## config.mk

```make
export PLATFORM = ihp-sg13g2
export DESIGN_NAME = shift_cmd_sequencer_flat
export DESIGN_NICKNAME = d
export VERILOG_FILES = /design/src/rtl/shift_seq_pkg.sv /design/src/rtl/shift_cmd_sequencer_if.sv /design/src/rtl/shift_cmd_sequencer_fifo.sv /design/src/rtl/shift_cmd_sequencer.sv /design/src/flat_wrapper.sv
export SDC_FILE = /design/constraint.sdc
export NUM_CORES = 1
export LEC_CHECK = 0
export BUFFER_PORTS_ARGS = -buffer_cell sg13g2_buf_1
export CAP_MARGIN = 30
export CORE_MARGIN = 25
export CORE_UTILIZATION = 31
export CTS_CLUSTER_SIZE = 5
export DETAILED_ROUTE_END_ITERATION = 16
export HOLD_SLACK_MARGIN = 0.08
export PLACE_DENSITY_LB_ADDON = 0.2
export SYNTH_ARGS = -nofsm -noshare
export SYNTH_HDL_FRONTEND = slang
export SYNTH_SLANG_ARGS = --single-unit
```

## constraint.sdc

```tcl
create_clock -name clk_i -period 1.1 [get_ports clk_i]
set_input_delay 0.22 -clock clk_i [delete_from_list [all_inputs] [get_ports clk_i]]
set_output_delay 0.22 -clock clk_i [all_outputs]
set_load 0.01 [all_outputs]
```

## src/rtl/shift_seq_pkg.sv

```systemverilog
// Shared widths and the command record for the shift command sequencer.
// The record's tag uses the default tag width; the top builds its own record when TAG_W differs.
package shift_seq_pkg;

  localparam int DATA_W    = 32;
  localparam int AMT_W     = 5;
  localparam int TAG_W_DEF = 4;

  typedef struct packed {
    logic [DATA_W-1:0]    data;
    logic [AMT_W-1:0]     amt;
    logic                 right;
    logic [TAG_W_DEF-1:0] tag;
  } shift_cmd_t;

endpackage

```

## src/rtl/shift_cmd_sequencer_if.sv

```systemverilog
// Command, shifter and result signals of the shift command sequencer.
// Signal names are seen from the sequencer side; slave is the sequencer, master the environment.
interface shift_cmd_sequencer_if
  import shift_seq_pkg::*;
#(
  parameter int DEPTH = 4,
  parameter int TAG_W = 4
);

  logic                   cmd_valid_i;
  logic                   cmd_ready_o;
  logic [DATA_W-1:0]      cmd_data_i;
  logic [AMT_W-1:0]       cmd_amt_i;
  logic                   cmd_right_i;
  logic [TAG_W-1:0]       cmd_tag_i;

  logic [DATA_W-1:0]      sh_data_o;
  logic [AMT_W-1:0]       sh_s_o;
  logic                   sh_right_o;
  logic [DATA_W-1:0]      sh_y_i;

  logic                   res_valid_o;
  logic                   res_ready_i;
  logic [DATA_W-1:0]      res_data_o;
  logic [TAG_W-1:0]       res_tag_o;

  logic [$clog2(DEPTH):0] fifo_count_o;
  logic                   busy_o;

  modport slave (
    input  cmd_valid_i, cmd_data_i, cmd_amt_i, cmd_right_i, cmd_tag_i,
    input  sh_y_i, res_ready_i,
    output cmd_ready_o, sh_data_o, sh_s_o, sh_right_o,
    output res_valid_o, res_data_o, res_tag_o, fifo_count_o, busy_o
  );

  modport master (
    output cmd_valid_i, cmd_data_i, cmd_amt_i, cmd_right_i, cmd_tag_i,
    output sh_y_i, res_ready_i,
    input  cmd_ready_o, sh_data_o, sh_s_o, sh_right_o,
    input  res_valid_o, res_data_o, res_tag_o, fifo_count_o, busy_o
  );

endinterface

```

## src/rtl/shift_cmd_sequencer_fifo.sv

```systemverilog
// Synchronous command FIFO; count is the sole full/empty indicator, pointers wrap naturally.
// Push while full and pop while empty are ignored, so a pop never frees a slot in the same cycle.
module shift_cmd_fifo
  import shift_seq_pkg::*;
#(
  parameter int  DEPTH = 4,
  parameter type T     = shift_cmd_t
) (
  input  logic                   clk_i,
  input  logic                   rst_i,
  input  logic                   push_i,
  input  logic                   pop_i,
  input  T                       data_i,
  output T                       data_o,
  output logic [$clog2(DEPTH):0] count_o,
  output logic                   full_o,
  output logic                   empty_o
);

  localparam int PTR_W = $clog2(DEPTH);

  T                 r_mem [DEPTH];
  logic [PTR_W-1:0] r_wr_ptr;
  logic [PTR_W-1:0] r_rd_ptr;
  logic [PTR_W:0]   r_count;
  logic             w_push;
  logic             w_pop;

  assign full_o  = (r_count == (PTR_W+1)'(DEPTH));
  assign empty_o = (r_count == '0);
  assign w_push  = push_i && !full_o;
  assign w_pop   = pop_i && !empty_o;
  assign data_o  = r_mem[r_rd_ptr];
  assign count_o = r_count;

  always_ff @(posedge clk_i) begin
    if (rst_i) begin
      r_wr_ptr <= '0;
      r_rd_ptr <= '0;
      r_count  <= '0;
    end else begin
      if (w_push) r_wr_ptr <= r_wr_ptr + 1'b1;
      if (w_pop)  r_rd_ptr <= r_rd_ptr + 1'b1;
      if (w_push && !w_pop)      r_count <= r_count + 1'b1;
      else if (w_pop && !w_push) r_count <= r_count - 1'b1;
    end
  end

  always_ff @(posedge clk_i) begin
    if (w_push) r_mem[r_wr_ptr] <= data_i;
  end

endmodule

```

## src/rtl/shift_cmd_sequencer.sv

```systemverilog
// Buffered front-end for a combinational barrel shifter: FIFO -> issue register -> result register.
// The shifter sits between the issue and result registers, outside this block.
module shift_cmd_sequencer
  import shift_seq_pkg::*;
#(
  parameter int DEPTH = 4,
  parameter int TAG_W = 4
) (
  input  logic                  clk_i,
  input  logic                  rst_i,
  shift_cmd_sequencer_if.slave  bus
);

  typedef struct packed {
    logic [DATA_W-1:0] data;
    logic [AMT_W-1:0]  amt;
    logic              right;
    logic [TAG_W-1:0]  tag;
  } cmd_t;

  cmd_t                   w_cmd_p0;
  cmd_t                   w_head_p0;
  logic [$clog2(DEPTH):0] w_count_p0;
  logic                   w_full_p0;
  logic                   w_empty_p0;
  logic                   w_pop_p0;
  logic                   w_res_adv_p1;

  cmd_t                   r_iss_p1;
  logic                   r_vld_p1;
  logic [DATA_W-1:0]      r_data_p2;
  logic [TAG_W-1:0]       r_tag_p2;
  logic                   r_vld_p2;

  assign w_cmd_p0 = '{data:  bus.cmd_data_i,
                      amt:   bus.cmd_amt_i,
                      right: bus.cmd_right_i,
                      tag:   bus.cmd_tag_i};

  // Stage p0: command FIFO
  shift_cmd_fifo #(
    .DEPTH (DEPTH),
    .T     (cmd_t)
  ) u_fifo (
    .clk_i   (clk_i),
    .rst_i   (rst_i),
    .push_i  (bus.cmd_valid_i),
    .pop_i   (w_pop_p0),
    .data_i  (w_cmd_p0),
    .data_o  (w_head_p0),
    .count_o (w_count_p0),
    .full_o  (w_full_p0),
    .empty_o (w_empty_p0)
  );

  assign w_res_adv_p1 = r_vld_p1 && (!r_vld_p2 || bus.res_ready_i);
  assign w_pop_p0     = !w_empty_p0 && (!r_vld_p1 || w_res_adv_p1);

  // Stage p1: issue register, drives the shifter directly
  always_ff @(posedge clk_i) begin
    if (rst_i) begin
      r_iss_p1 <= '0;
      r_vld_p1 <= 1'b0;
    end else if (w_pop_p0) begin
      r_iss_p1 <= w_head_p0;
      r_vld_p1 <= 1'b1;
    end else if (w_res_adv_p1) begin
      r_vld_p1 <= 1'b0;
    end
  end

  // Stage p2: result register captures the shifter output
  always_ff @(posedge clk_i) begin
    if (rst_i) begin
      r_data_p2 <= '0;
      r_tag_p2  <= '0;
      r_vld_p2  <= 1'b0;
    end else if (w_res_adv_p1) begin
      r_data_p2 <= bus.sh_y_i;
      r_tag_p2  <= r_iss_p1.tag;
      r_vld_p2  <= 1'b1;
    end else if (bus.res_ready_i && r_vld_p2) begin
      r_vld_p2  <= 1'b0;
    end
  end

  assign bus.cmd_ready_o  = !w_full_p0;
  assign bus.sh_data_o    = r_iss_p1.data;
  assign bus.sh_s_o       = r_iss_p1.amt;
  assign bus.sh_right_o   = r_iss_p1.right;
  assign bus.res_valid_o  = r_vld_p2;
  assign bus.res_data_o   = r_data_p2;
  assign bus.res_tag_o    = r_tag_p2;
  assign bus.fifo_count_o = w_count_p0;
  assign bus.busy_o       = !w_empty_p0 || r_vld_p1 || r_vld_p2;

endmodule

```

## src/flat_wrapper.sv

```systemverilog
// flat-port wrapper written by rule: the top's interface ports become plain ports
module shift_cmd_sequencer_flat import shift_seq_pkg::*;
#(
  parameter int DEPTH = 4,
  parameter int TAG_W = 4
)
  (clk_i, rst_i, bus_cmd_valid_i, bus_cmd_data_i, bus_cmd_amt_i, bus_cmd_right_i, bus_cmd_tag_i, bus_sh_y_i, bus_res_ready_i, bus_cmd_ready_o, bus_sh_data_o, bus_sh_s_o, bus_sh_right_o, bus_res_valid_o, bus_res_data_o, bus_res_tag_o, bus_fifo_count_o, bus_busy_o);
  shift_cmd_sequencer_if #(.DEPTH(DEPTH), .TAG_W(TAG_W)) bus_i ();
  input  logic clk_i;
  input  logic rst_i;
  input wire logic [$bits(bus_i.cmd_valid_i)-1:0] bus_cmd_valid_i;
  input wire logic [$bits(bus_i.cmd_data_i)-1:0] bus_cmd_data_i;
  input wire logic [$bits(bus_i.cmd_amt_i)-1:0] bus_cmd_amt_i;
  input wire logic [$bits(bus_i.cmd_right_i)-1:0] bus_cmd_right_i;
  input wire logic [$bits(bus_i.cmd_tag_i)-1:0] bus_cmd_tag_i;
  input wire logic [$bits(bus_i.sh_y_i)-1:0] bus_sh_y_i;
  input wire logic [$bits(bus_i.res_ready_i)-1:0] bus_res_ready_i;
  output wire logic [$bits(bus_i.cmd_ready_o)-1:0] bus_cmd_ready_o;
  output wire logic [$bits(bus_i.sh_data_o)-1:0] bus_sh_data_o;
  output wire logic [$bits(bus_i.sh_s_o)-1:0] bus_sh_s_o;
  output wire logic [$bits(bus_i.sh_right_o)-1:0] bus_sh_right_o;
  output wire logic [$bits(bus_i.res_valid_o)-1:0] bus_res_valid_o;
  output wire logic [$bits(bus_i.res_data_o)-1:0] bus_res_data_o;
  output wire logic [$bits(bus_i.res_tag_o)-1:0] bus_res_tag_o;
  output wire logic [$bits(bus_i.fifo_count_o)-1:0] bus_fifo_count_o;
  output wire logic [$bits(bus_i.busy_o)-1:0] bus_busy_o;
  assign bus_i.cmd_valid_i = bus_cmd_valid_i;
  assign bus_i.cmd_data_i = bus_cmd_data_i;
  assign bus_i.cmd_amt_i = bus_cmd_amt_i;
  assign bus_i.cmd_right_i = bus_cmd_right_i;
  assign bus_i.cmd_tag_i = bus_cmd_tag_i;
  assign bus_i.sh_y_i = bus_sh_y_i;
  assign bus_i.res_ready_i = bus_res_ready_i;
  assign bus_cmd_ready_o = bus_i.cmd_ready_o;
  assign bus_sh_data_o = bus_i.sh_data_o;
  assign bus_sh_s_o = bus_i.sh_s_o;
  assign bus_sh_right_o = bus_i.sh_right_o;
  assign bus_res_valid_o = bus_i.res_valid_o;
  assign bus_res_data_o = bus_i.res_data_o;
  assign bus_res_tag_o = bus_i.res_tag_o;
  assign bus_fifo_count_o = bus_i.fifo_count_o;
  assign bus_busy_o = bus_i.busy_o;
  shift_cmd_sequencer #(.DEPTH(DEPTH), .TAG_W(TAG_W)) u_core (.clk_i(clk_i), .rst_i(rst_i), .bus(bus_i));
endmodule
```

==> results.md, run 1 <==
- Compound-Gate Fraction of Synth Area: 0.03743
- Simple-gate portion of the synthesized area: 0.06812
- Critical path type: reg -> out
- Clock transition at path regs: 0.02 ns
- Initial core utilization: 0.3145
- Die Wd: 310.2 microns
- Clock Path Buffers: 3
- Clock latency on the worst-skew pair: 0.34 ns
- Pleak: 2626 nW
- Max Fclk: 861.4 MHz
- DIE HEIGHT: 310.2 microns
- Clock power frac: 0.329
- Netlist cell types: 31
- DP HPWL: 30080 microns
- Buf+Inv Stages, Crit Path: 3
- Vias in the first global route: 8007
- H-tree Lvls: 3
- RD Place Congestion: ~0.54
- Vias: 7176
- Antenna violations before repair: 0
- Sequential Power Share: 0.493
- Rows: 68
- Area grow syn2layout: 35.14%
- TAP cells: 0
- Root buffer cell: buf_8
- Fin worst setup slack: -0.06091 ns
- Max_slew headroom: 0.9031
- PD cells: 1202 nW/um^2
- CP delay by family, top: buffers and inverters
- Hold path start: bus_cmd_data_i[14]
- Max_cap viols: 0
- IO Port Bufs: ~160
- DRC: 0
- Final Cell Area: 28360 sq um
- Switching share of power: 0.1906
- Startpoint Class: flop
- Worst hold slack: 0.1225 ns
- Clock Skew: 0.006728 ns
- Register area share after synthesis: 0.5952
- Main synth FF type: dfrbpq_1
- RSZ-0062 raised after global routing: true
- Syn Std Cell Area: 20990 sq um
- Failing checks: negative setup slack
- Synth top area cells: dfrbpq_1 60%, mux2_1 14%, mux4_1 7.6%
- Crit. End Element: primary output
- Post-Syn Instances: 850
- Final Hold Fails: 0
- Peak supply drop: around 13000 uV
- Crit path DAT: approximately 0.94 ns
- Placed Area: 24270 sq um
- Core area: approximately 67000 sq um
- Critical Path Fanout Max: 2
- Largest family of logic cells by synthesized area: multiplexers
- Area leader, netlist: dfrbpq_1
- Hold Path Stages: 2
- Post-Syn Area per Cell: 24.69 sq um
- Combinational share of power: 0.178
- Share of cells above drive strength 1: 0.1301
- Die Area: 96230 sq um
- Post-place setup slack: -0.1698 ns
- Post-synthesis xor/xnor area fraction: 0.003458
- Pin count of the biggest net entering global routing: 9
- Worst path required time: approximately 0.88 ns
- DRT antenna net count: 0
- Via/cell ratio: around 5.2
- CTS tree: built
- 1st-iter DRT viols: 219
- Worst-Margin Slew: between 0.2 and 0.25 ns
- Post-route minimum period: 1.161 ns
- Post-synth top area share: 0.5952
- Final net count: 1466
- Final WL: 39760 microns
- First-pass detailed-route iteration total: 6
- TritonCTS sink count: 255
- CP dominant cell by count: buf_2
- CTS buffer count: 60
- Wire length of the first global-routing pass: 59580 microns
- Max Slew Vio Count: 0
- FF-to-FF path depth: 9
- Slowest cell on the critical path: dfrbpq_2
- Worst reg2reg endpoint: u_core.u_fifo.r_mem[1][30]
- Total global routing overflow: 0
- Crit path cell chain: buf_2 > nor2_2 > buf_2 > nand2_2 > buf_8
- Max-fanout violation count: 0
- Internal power: 27.60 mW
- Tot Pwr: 34.10 mW
- Reg2Reg Setup Slack: -0.05 ns
- Warnings, synthesis: 1
- Post-detailed-route wirelength per cell: 28.58 microns
- R2r startpoint: u_core.u_fifo.count_o[1]
- Yosys reg bits: 255
- Mux contribution to synthesized area: 0.2225
- Crit-path max cell delay: 0.18 ns
- Hold Path Sink: u_core.u_fifo.r_mem[1][24]
- Commonest non-fill, non-tap cell in the layout: tiehi
- Hold Crit Class: in -> reg
- ANT cells: 0
- Outcome: finished, violations left
- Top-level port count: about 160
- Crit share post-route: 1.055
- Setup Viol. Count Final: 46
- Most frequent cells in the layout: 255 x tiehi, 252 x dfrbpq_1, 184 x buf_1
- GRT Util Overall: 0.05385
- Net Sw Power: 6.501 mW
-- state kept, by name, indices dropped and copies added, names as in the netlist --
signal and flops:
u_core.bus.res_data_o 32, u_core.u_fifo.r_wr_ptr 2, u_core.r_iss_p1 4, u_core.bus.res_valid_o 1, u_core.bus.sh_data_o 32, u_core.bus.res_tag_o 4
u_core.u_fifo.count_o 3, u_core.bus.sh_right_o 1, u_core.u_fifo.r_rd_ptr 2, u_core.u_fifo.r_mem 168, u_core.bus.sh_s_o 5, u_core.r_vld_p1 1
-- worst max-delay path by stage --
stage               slack, ns  cells after the start                startpoint                    endpoint
finish                  -0.06                      5  u_core.u_fifo.count_o[1]             bus_cmd_ready_o
global route            -0.15                      3  u_core.u_fifo.count_o[1]                  bus_busy_o
CTS                     -0.14                      3  u_core.u_fifo.count_o[1]                  bus_busy_o
detailed placement      -0.17                      8           bus_cmd_valid_i  u_core.u_fifo.r_mem[1][25]
global placement        -0.18                      8           bus_cmd_valid_i  u_core.u_fifo.r_mem[0][13]
floorplan              0.0009                      7  u_core.u_fifo.count_o[0]  u_core.u_fifo.r_mem[3][10]
-- through the flow --
stage	instances	TNS (ns)	utilization
4_1_cts	1386	-3.522	0.4186
5_1_grt	1391	-12.59	0.4249
3_3_place_gp	1278	-23.54	0.3637
3_5_place_dp	1278	-22.09	0.3637
2_1_floorplan	1104	0	-
6_report	1391	-1.424	0.4249
-- synthesized netlist by cell type, drive strengths merged (2+ instances only) --
cell type	number
dfrbpq	255
nand3b	4
or3	2
nand2	162
nand3	2
inv	5
and3	2
and2	2
mux4	42
mux2	169
nor2	8
a21oi	85
buf	100
xnor2	4
-- routing by layer --
layer | vias to the layer above | GRT usage | wire length, microns | share of wire
Metal1 | 4011 | - | - | -
Metal2 | 3153 | 0.1198 | 20080 | 0.51
Metal3 | 12 | 0.09734 | 19650 | 0.49
Metal4 | 0 | 0 | 21 | 0.00053
Metal5 | - | 0 | 0 | 0
-- logic make-up after synthesis --
logic type      count (synthesis)
other cells                     1
buf+inv                       105
mux                           211
flops                         255
xor+xnor                        5
simple gates                  187
compound gates                 86
-- layout make-up --
class | count | area, sq um
inverter | 5 | 29.03
clock buffer | 65 | 2752
tie | 255 | 1851
timing repair buffer | 322 | 4264
multi-input combinational | 489 | 6971
fill | 3894 | 38380
sequential | 255 | 12500
-- worst reg2reg max path, stage by stage (launching register included) --
cell and delay [ns]:
dfrbpq_2 0.18, buf_2 0.08, nor2_2 0.07, a21oi_2 0.11, buf_1 0.10, nand3b_1 0.05
buf_4 0.12, buf_16 0.08, buf_4 0.09, mux2_1 0.16
-- power groups by stage --
stage | Combinational, mW | Sequential, mW | Clock (mW)
after floorplan | 4.39 | 16.6 | 0
after global placement | 5.87 | 16.9 | 0
after detailed placement | 5.89 | 17.0 | 0
after CTS | 6.09 | 16.9 | 11.4
after global routing | 6.62 | 17.1 | 11.8
final | 6.06 | 16.8 | 11.2
-- what timing repair did --
action                                  4_1_cts  5_1_grt
cloned                                        0        0
pin swaps                                     4        4
hold buffers                                 35        1
setup buffers                                 8        4
endpoints found under the setup margin      103      188
endpoints found under the hold margin        39        1
resized for setup                            27       31
No activity file was read; power rests on OpenSTA's default activity.
==> run 2: changes to the inputs <==
--- a/config.mk
+++ b/config.mk
@@ -5,6 +5,8 @@
 export SDC_FILE = /design/constraint.sdc
 export NUM_CORES = 1
 export LEC_CHECK = 0
+export ABC_AREA = 1
+export ABC_CLOCK_PERIOD_IN_PS = 1100
 export BUFFER_PORTS_ARGS = -buffer_cell sg13g2_buf_1
 export CAP_MARGIN = 30
 export CORE_MARGIN = 25
==> run 2 against run 1 <==
  * The run still ends with negative setup slack unresolved
  * Non-clock buffer count rose by 94
  * Final area rose by 9.7%
  * Clock power barely moved
  * First-iteration DRC count rose by 45%
  * Combinational power rose by 53%
  * Total power rose by 12%
  * Synthesized area rose by 0.77%
  * Fmax fell by 8.8%
  * Sequential power rose by 5%
  * Worst hold slack got worse by 0.013 ns
  * Global-route usage rose by 0.51 points
  * Critical path type unchanged
  * Largest cell class unchanged
  * Largest power group unchanged
==> results.md, run 2 <==
- Syn Std Cell Area: 21150 sq um (was 20990 sq um)
- PD cells: 1227 nW/um^2 (was 1202 nW/um^2)
- TritonCTS sink count: 255 (unchanged)
- Inst Count DP: 1691 (was 1278)
- RD Place Congestion: 0.5538 (was 0.5428)
- Critical path type: reg -> out (unchanged)
- Placed Area: 25120 sq um (was 24270 sq um)
- Failing checks: negative setup slack (unchanged)
- Fin worst setup slack: -0.1723 ns (was -0.06091 ns)
- DRT antenna net count: 0 (unchanged)
- Total global routing overflow: 0 (unchanged)
- ANT cells: 0 (unchanged)
- Area of the multi-input gates: 6944 sq um (was 6971 sq um)
- Warnings, synthesis: 1 (unchanged)
- Vias: 9500 (was 7176)
- Clock Path Buffers: 3 (unchanged)
- Max_slew headroom: 0.9186 (was 0.9031)
- Post-Syn Instances: 1222 (was 850)
- Register bank with the most flops: u_core.u_fifo.r_mem (unchanged)
- Worst path required time: 0.88 ns (about the same)
- Post-synth top area share: 0.5907 (was 0.5952)
- DRC: 0 (unchanged)
- Critical Path Fanout Max: 3 (was 2)
- CTS buffer count: 60 (unchanged)
- Vias in the first global route: 9969 (was 8007)
- Final net count: 1905 (was 1466)
- Pleak: 2501 nW (was 2626 nW)
- CP dominant cell by count: buf_2 (unchanged)
- H-tree Lvls: 3 (unchanged)
- Final Cell Area: 31110 sq um (was 28360 sq um)
- Crit. End Element: primary output (unchanged)
- Share of cells above drive strength 1: 0.1836 (was 0.1301)
- Finished Core Util: 0.4643 (was 0.4249)
- Post-route minimum period: 1.272 ns (was 1.161 ns)
- Crit path cell chain: buf_8 > nor3_2 > buf_2 > nand3b_1 > buf_2 (was buf_2 > nor2_2 > buf_2 > nand2_2 > buf_8)
- IO Port Bufs: 157 (unchanged)
- Max-fanout violation count: 0 (unchanged)
- Area grow syn2layout: 47.08% (was 35.14%)
- Post-detailed-route wirelength per cell: 24.20 microns (was 28.58 microns)
- Tot Pwr: 38.17 mW (was 34.10 mW)
- 1st-iter DRT viols: 317 (was 219)
- Wire length of the first global-routing pass: 67490 microns (was 59580 microns)
- Antenna violations before repair: 0 (unchanged)
- Max Slew Vio Count: 0 (unchanged)
- DIE HEIGHT: 311.2 microns (was 310.2 microns)
- Yosys reg bits: 255 (unchanged)
- Sequential cell area: 12500 sq um (about the same)
- Rows: 68 (unchanged)
- Commonest non-fill, non-tap cell in the layout: tiehi (unchanged)
- Register area share after synthesis: 0.5907 (was 0.5952)
- Final Hold Fails: 0 (unchanged)
- Outcome: finished, violations left (unchanged)
- Total negative setup slack: -0.2788 ns (was -1.424 ns)
- Max_cap viols: 0 (unchanged)
- Pin count of the biggest net entering global routing: 9 (unchanged)
- Fillers: 3906 (was 3894)
- Crit-path max cell delay: 0.19 ns (was 0.18 ns)
- Top cells by count, synth: 255 x dfrbpq_1, 206 x o21ai_1, 168 x a21oi_1 (was 255 x dfrbpq_1, 167 x mux2_1, 162 x nand2_1)
- Max reg flops: 168 (unchanged)
- Main synth FF type: dfrbpq_1 (unchanged)
- Crit share post-route: 1.157 (was 1.055)
- Worst-Margin Slew: 0.2040 ns (was 0.2429 ns)
- Crit path DAT: 1.05 ns (was 0.94 ns)
- Die Area: 96850 sq um (was 96230 sq um)
- Initial core utilization: 0.3157 (was 0.3145)
- Most common cell in the netlist: dfrbpq_1 (unchanged)
- Synth top area cells: dfrbpq_1 59%, o21ai_1 8.8%, a21oi_1 7.2% (was dfrbpq_1 60%, mux2_1 14%, mux4_1 7.6%)
- RSZ-0062 raised after global routing: true (unchanged)
- Area leader, netlist: dfrbpq_1 (unchanged)
- Root buffer cell: buf_8 (unchanged)
- Clock latency on the worst-skew pair: 0.34 ns (about the same)
- Final cell count without fillers: 1830 (was 1391)
- Setup Viol. Count Final: 11 (was 46)
- Final WL: 44290 microns (was 39760 microns)
- First-pass detailed-route iteration total: 4 (was 6)
- Most frequent cells in the layout: 255 x tiehi, 251 x dfrbpq_1, 213 x buf_1 (was 255 x tiehi, 252 x dfrbpq_1, 184 x buf_1)
- GRT Util Overall: 0.05891 (was 0.05385)
- Post-Syn Area per Cell: 17.31 sq um (was 24.69 sq um)
- Peak supply drop: 29750 uV (was 13260 uV)
- Max Fclk: 786.0 MHz (was 861.4 MHz)
- Clock transition at path regs: 0.02 ns (about the same)
- Via/cell ratio: 5.191 (was 5.159)
- Hold Crit Class: in -> reg (unchanged)
- Die Wd: 311.2 microns (was 310.2 microns)
- Core area: 66990 sq um (was 66750 sq um)
- CTS tree: built (unchanged)
- Startpoint Class: flop (unchanged)
- Top-level port count: 158 (unchanged)
- Slowest cell on the critical path: dfrbpq_2 (unchanged)
- TAP cells: 0 (unchanged)
- DP HPWL: 32720 microns (was 30080 microns)
- Clock Skew: 0.007183 ns (was 0.006728 ns)
- Netlist cell types: 23 (was 31)
## run 2: changes by cell type after synthesis, moves of 41 or more
| cell | before | now |
|---|---|---|
| nand2b_1 | 1 | 45 |
| mux2_1 | 167 | 42 |
| nor2_1 | 7 | 48 |
| o21ai_1 | 1 | 206 |
| mux4_1 | 42 | 0 |
| a21oi_1 | 84 | 168 |
| a22oi_1 | 0 | 42 |
| inv_1 | 4 | 130 |
## run 2: logic make-up (layout without fill, tap and decap cells)
| group | count (synthesis) | count (layout) | synth area share |
|---|---|---|---|
| AOI/OAI and AO/OA | 417 | 417 | 0.1827 |
| DFF | 255 | 255 | 0.5907 |
| buffers and inverters | 258 | 612 | 0.09866 |
| other | 1 | 255 | 0.0003432 |
| muxes | 42 | 42 | 0.03603 |
| and+or+nand+nor | 249 | 249 | 0.09163 |
## run 2: cell type report
type                            count  share of cell area
Inverter                          131             0.02304
Tie cell                          255             0.05949
Clock buffer                       65             0.08848
Timing Repair Buffer              416              0.2040
Sequential cell                   255              0.4018
Multi-Input combinational cell    708              0.2232
## run 2: power breakdown
group	internal [mW]	switching, mW
clock	7.92	3.32
combinational	4.80	4.45
sequential	16.7	1.01
## run 2: worst paths after layout
path	from	endpoint	slack (ns)	cells past startpoint
worst max-delay path	u_core.u_fifo.count_o[0]	bus_busy_o	-0.17	5
worst min-delay path	bus_cmd_data_i[7]	u_core.u_fifo.r_mem[3][17]	0.11	3
worst max register to register	u_core.u_fifo.count_o[0]	u_core.bus.sh_s_o[1]	-0.02	10
worst min register to register	u_core.bus.res_tag_o[3]	u_core.bus.res_tag_o[3]	0.28	2
## run 2: per-layer routing
metal | wire length, microns | part of all wire | track usage | vias to the layer above
Metal1 | - | - | - | 5196
Metal2 | 22070 | 0.50 | 0.1299 | 4253
Metal3 | 21750 | 0.49 | 0.1072 | 51
Metal4 | 481 | 0.011 | 0.0003054 | 0
Metal5 | 0 | 0 | 0 | -
## run 2: worst max-delay path, delay by kind of cell (launching register included)
family                 cells  cell delay [ns]
buffers and inverters      3             0.30
flip-flops                 1             0.19
AND/OR/NAND/NOR            2             0.22
## run 2: per-stage QoR
stage / worst slack [ns] / hold WS (ns)
3_3_place_gp: -0.1036 / 0.2718
3_5_place_dp: -0.4439 / 0.2763
4_1_cts: -0.2104 / 0.08425
5_1_grt: -0.2847 / 0.08294
6_report: -0.1723 / 0.1096
2_1_floorplan: 0.07210 / 0.2644
## run 2: timing repair
action                                  in CTS  in global routing
hold buffers                                32                  0
setup buffers                               10                 34
gates cloned                                 0                  0
pin swaps                                    3                 14
hold endpoints to repair                    32                  0
resized for setup                           59                223
endpoints found under the setup margin      32                193
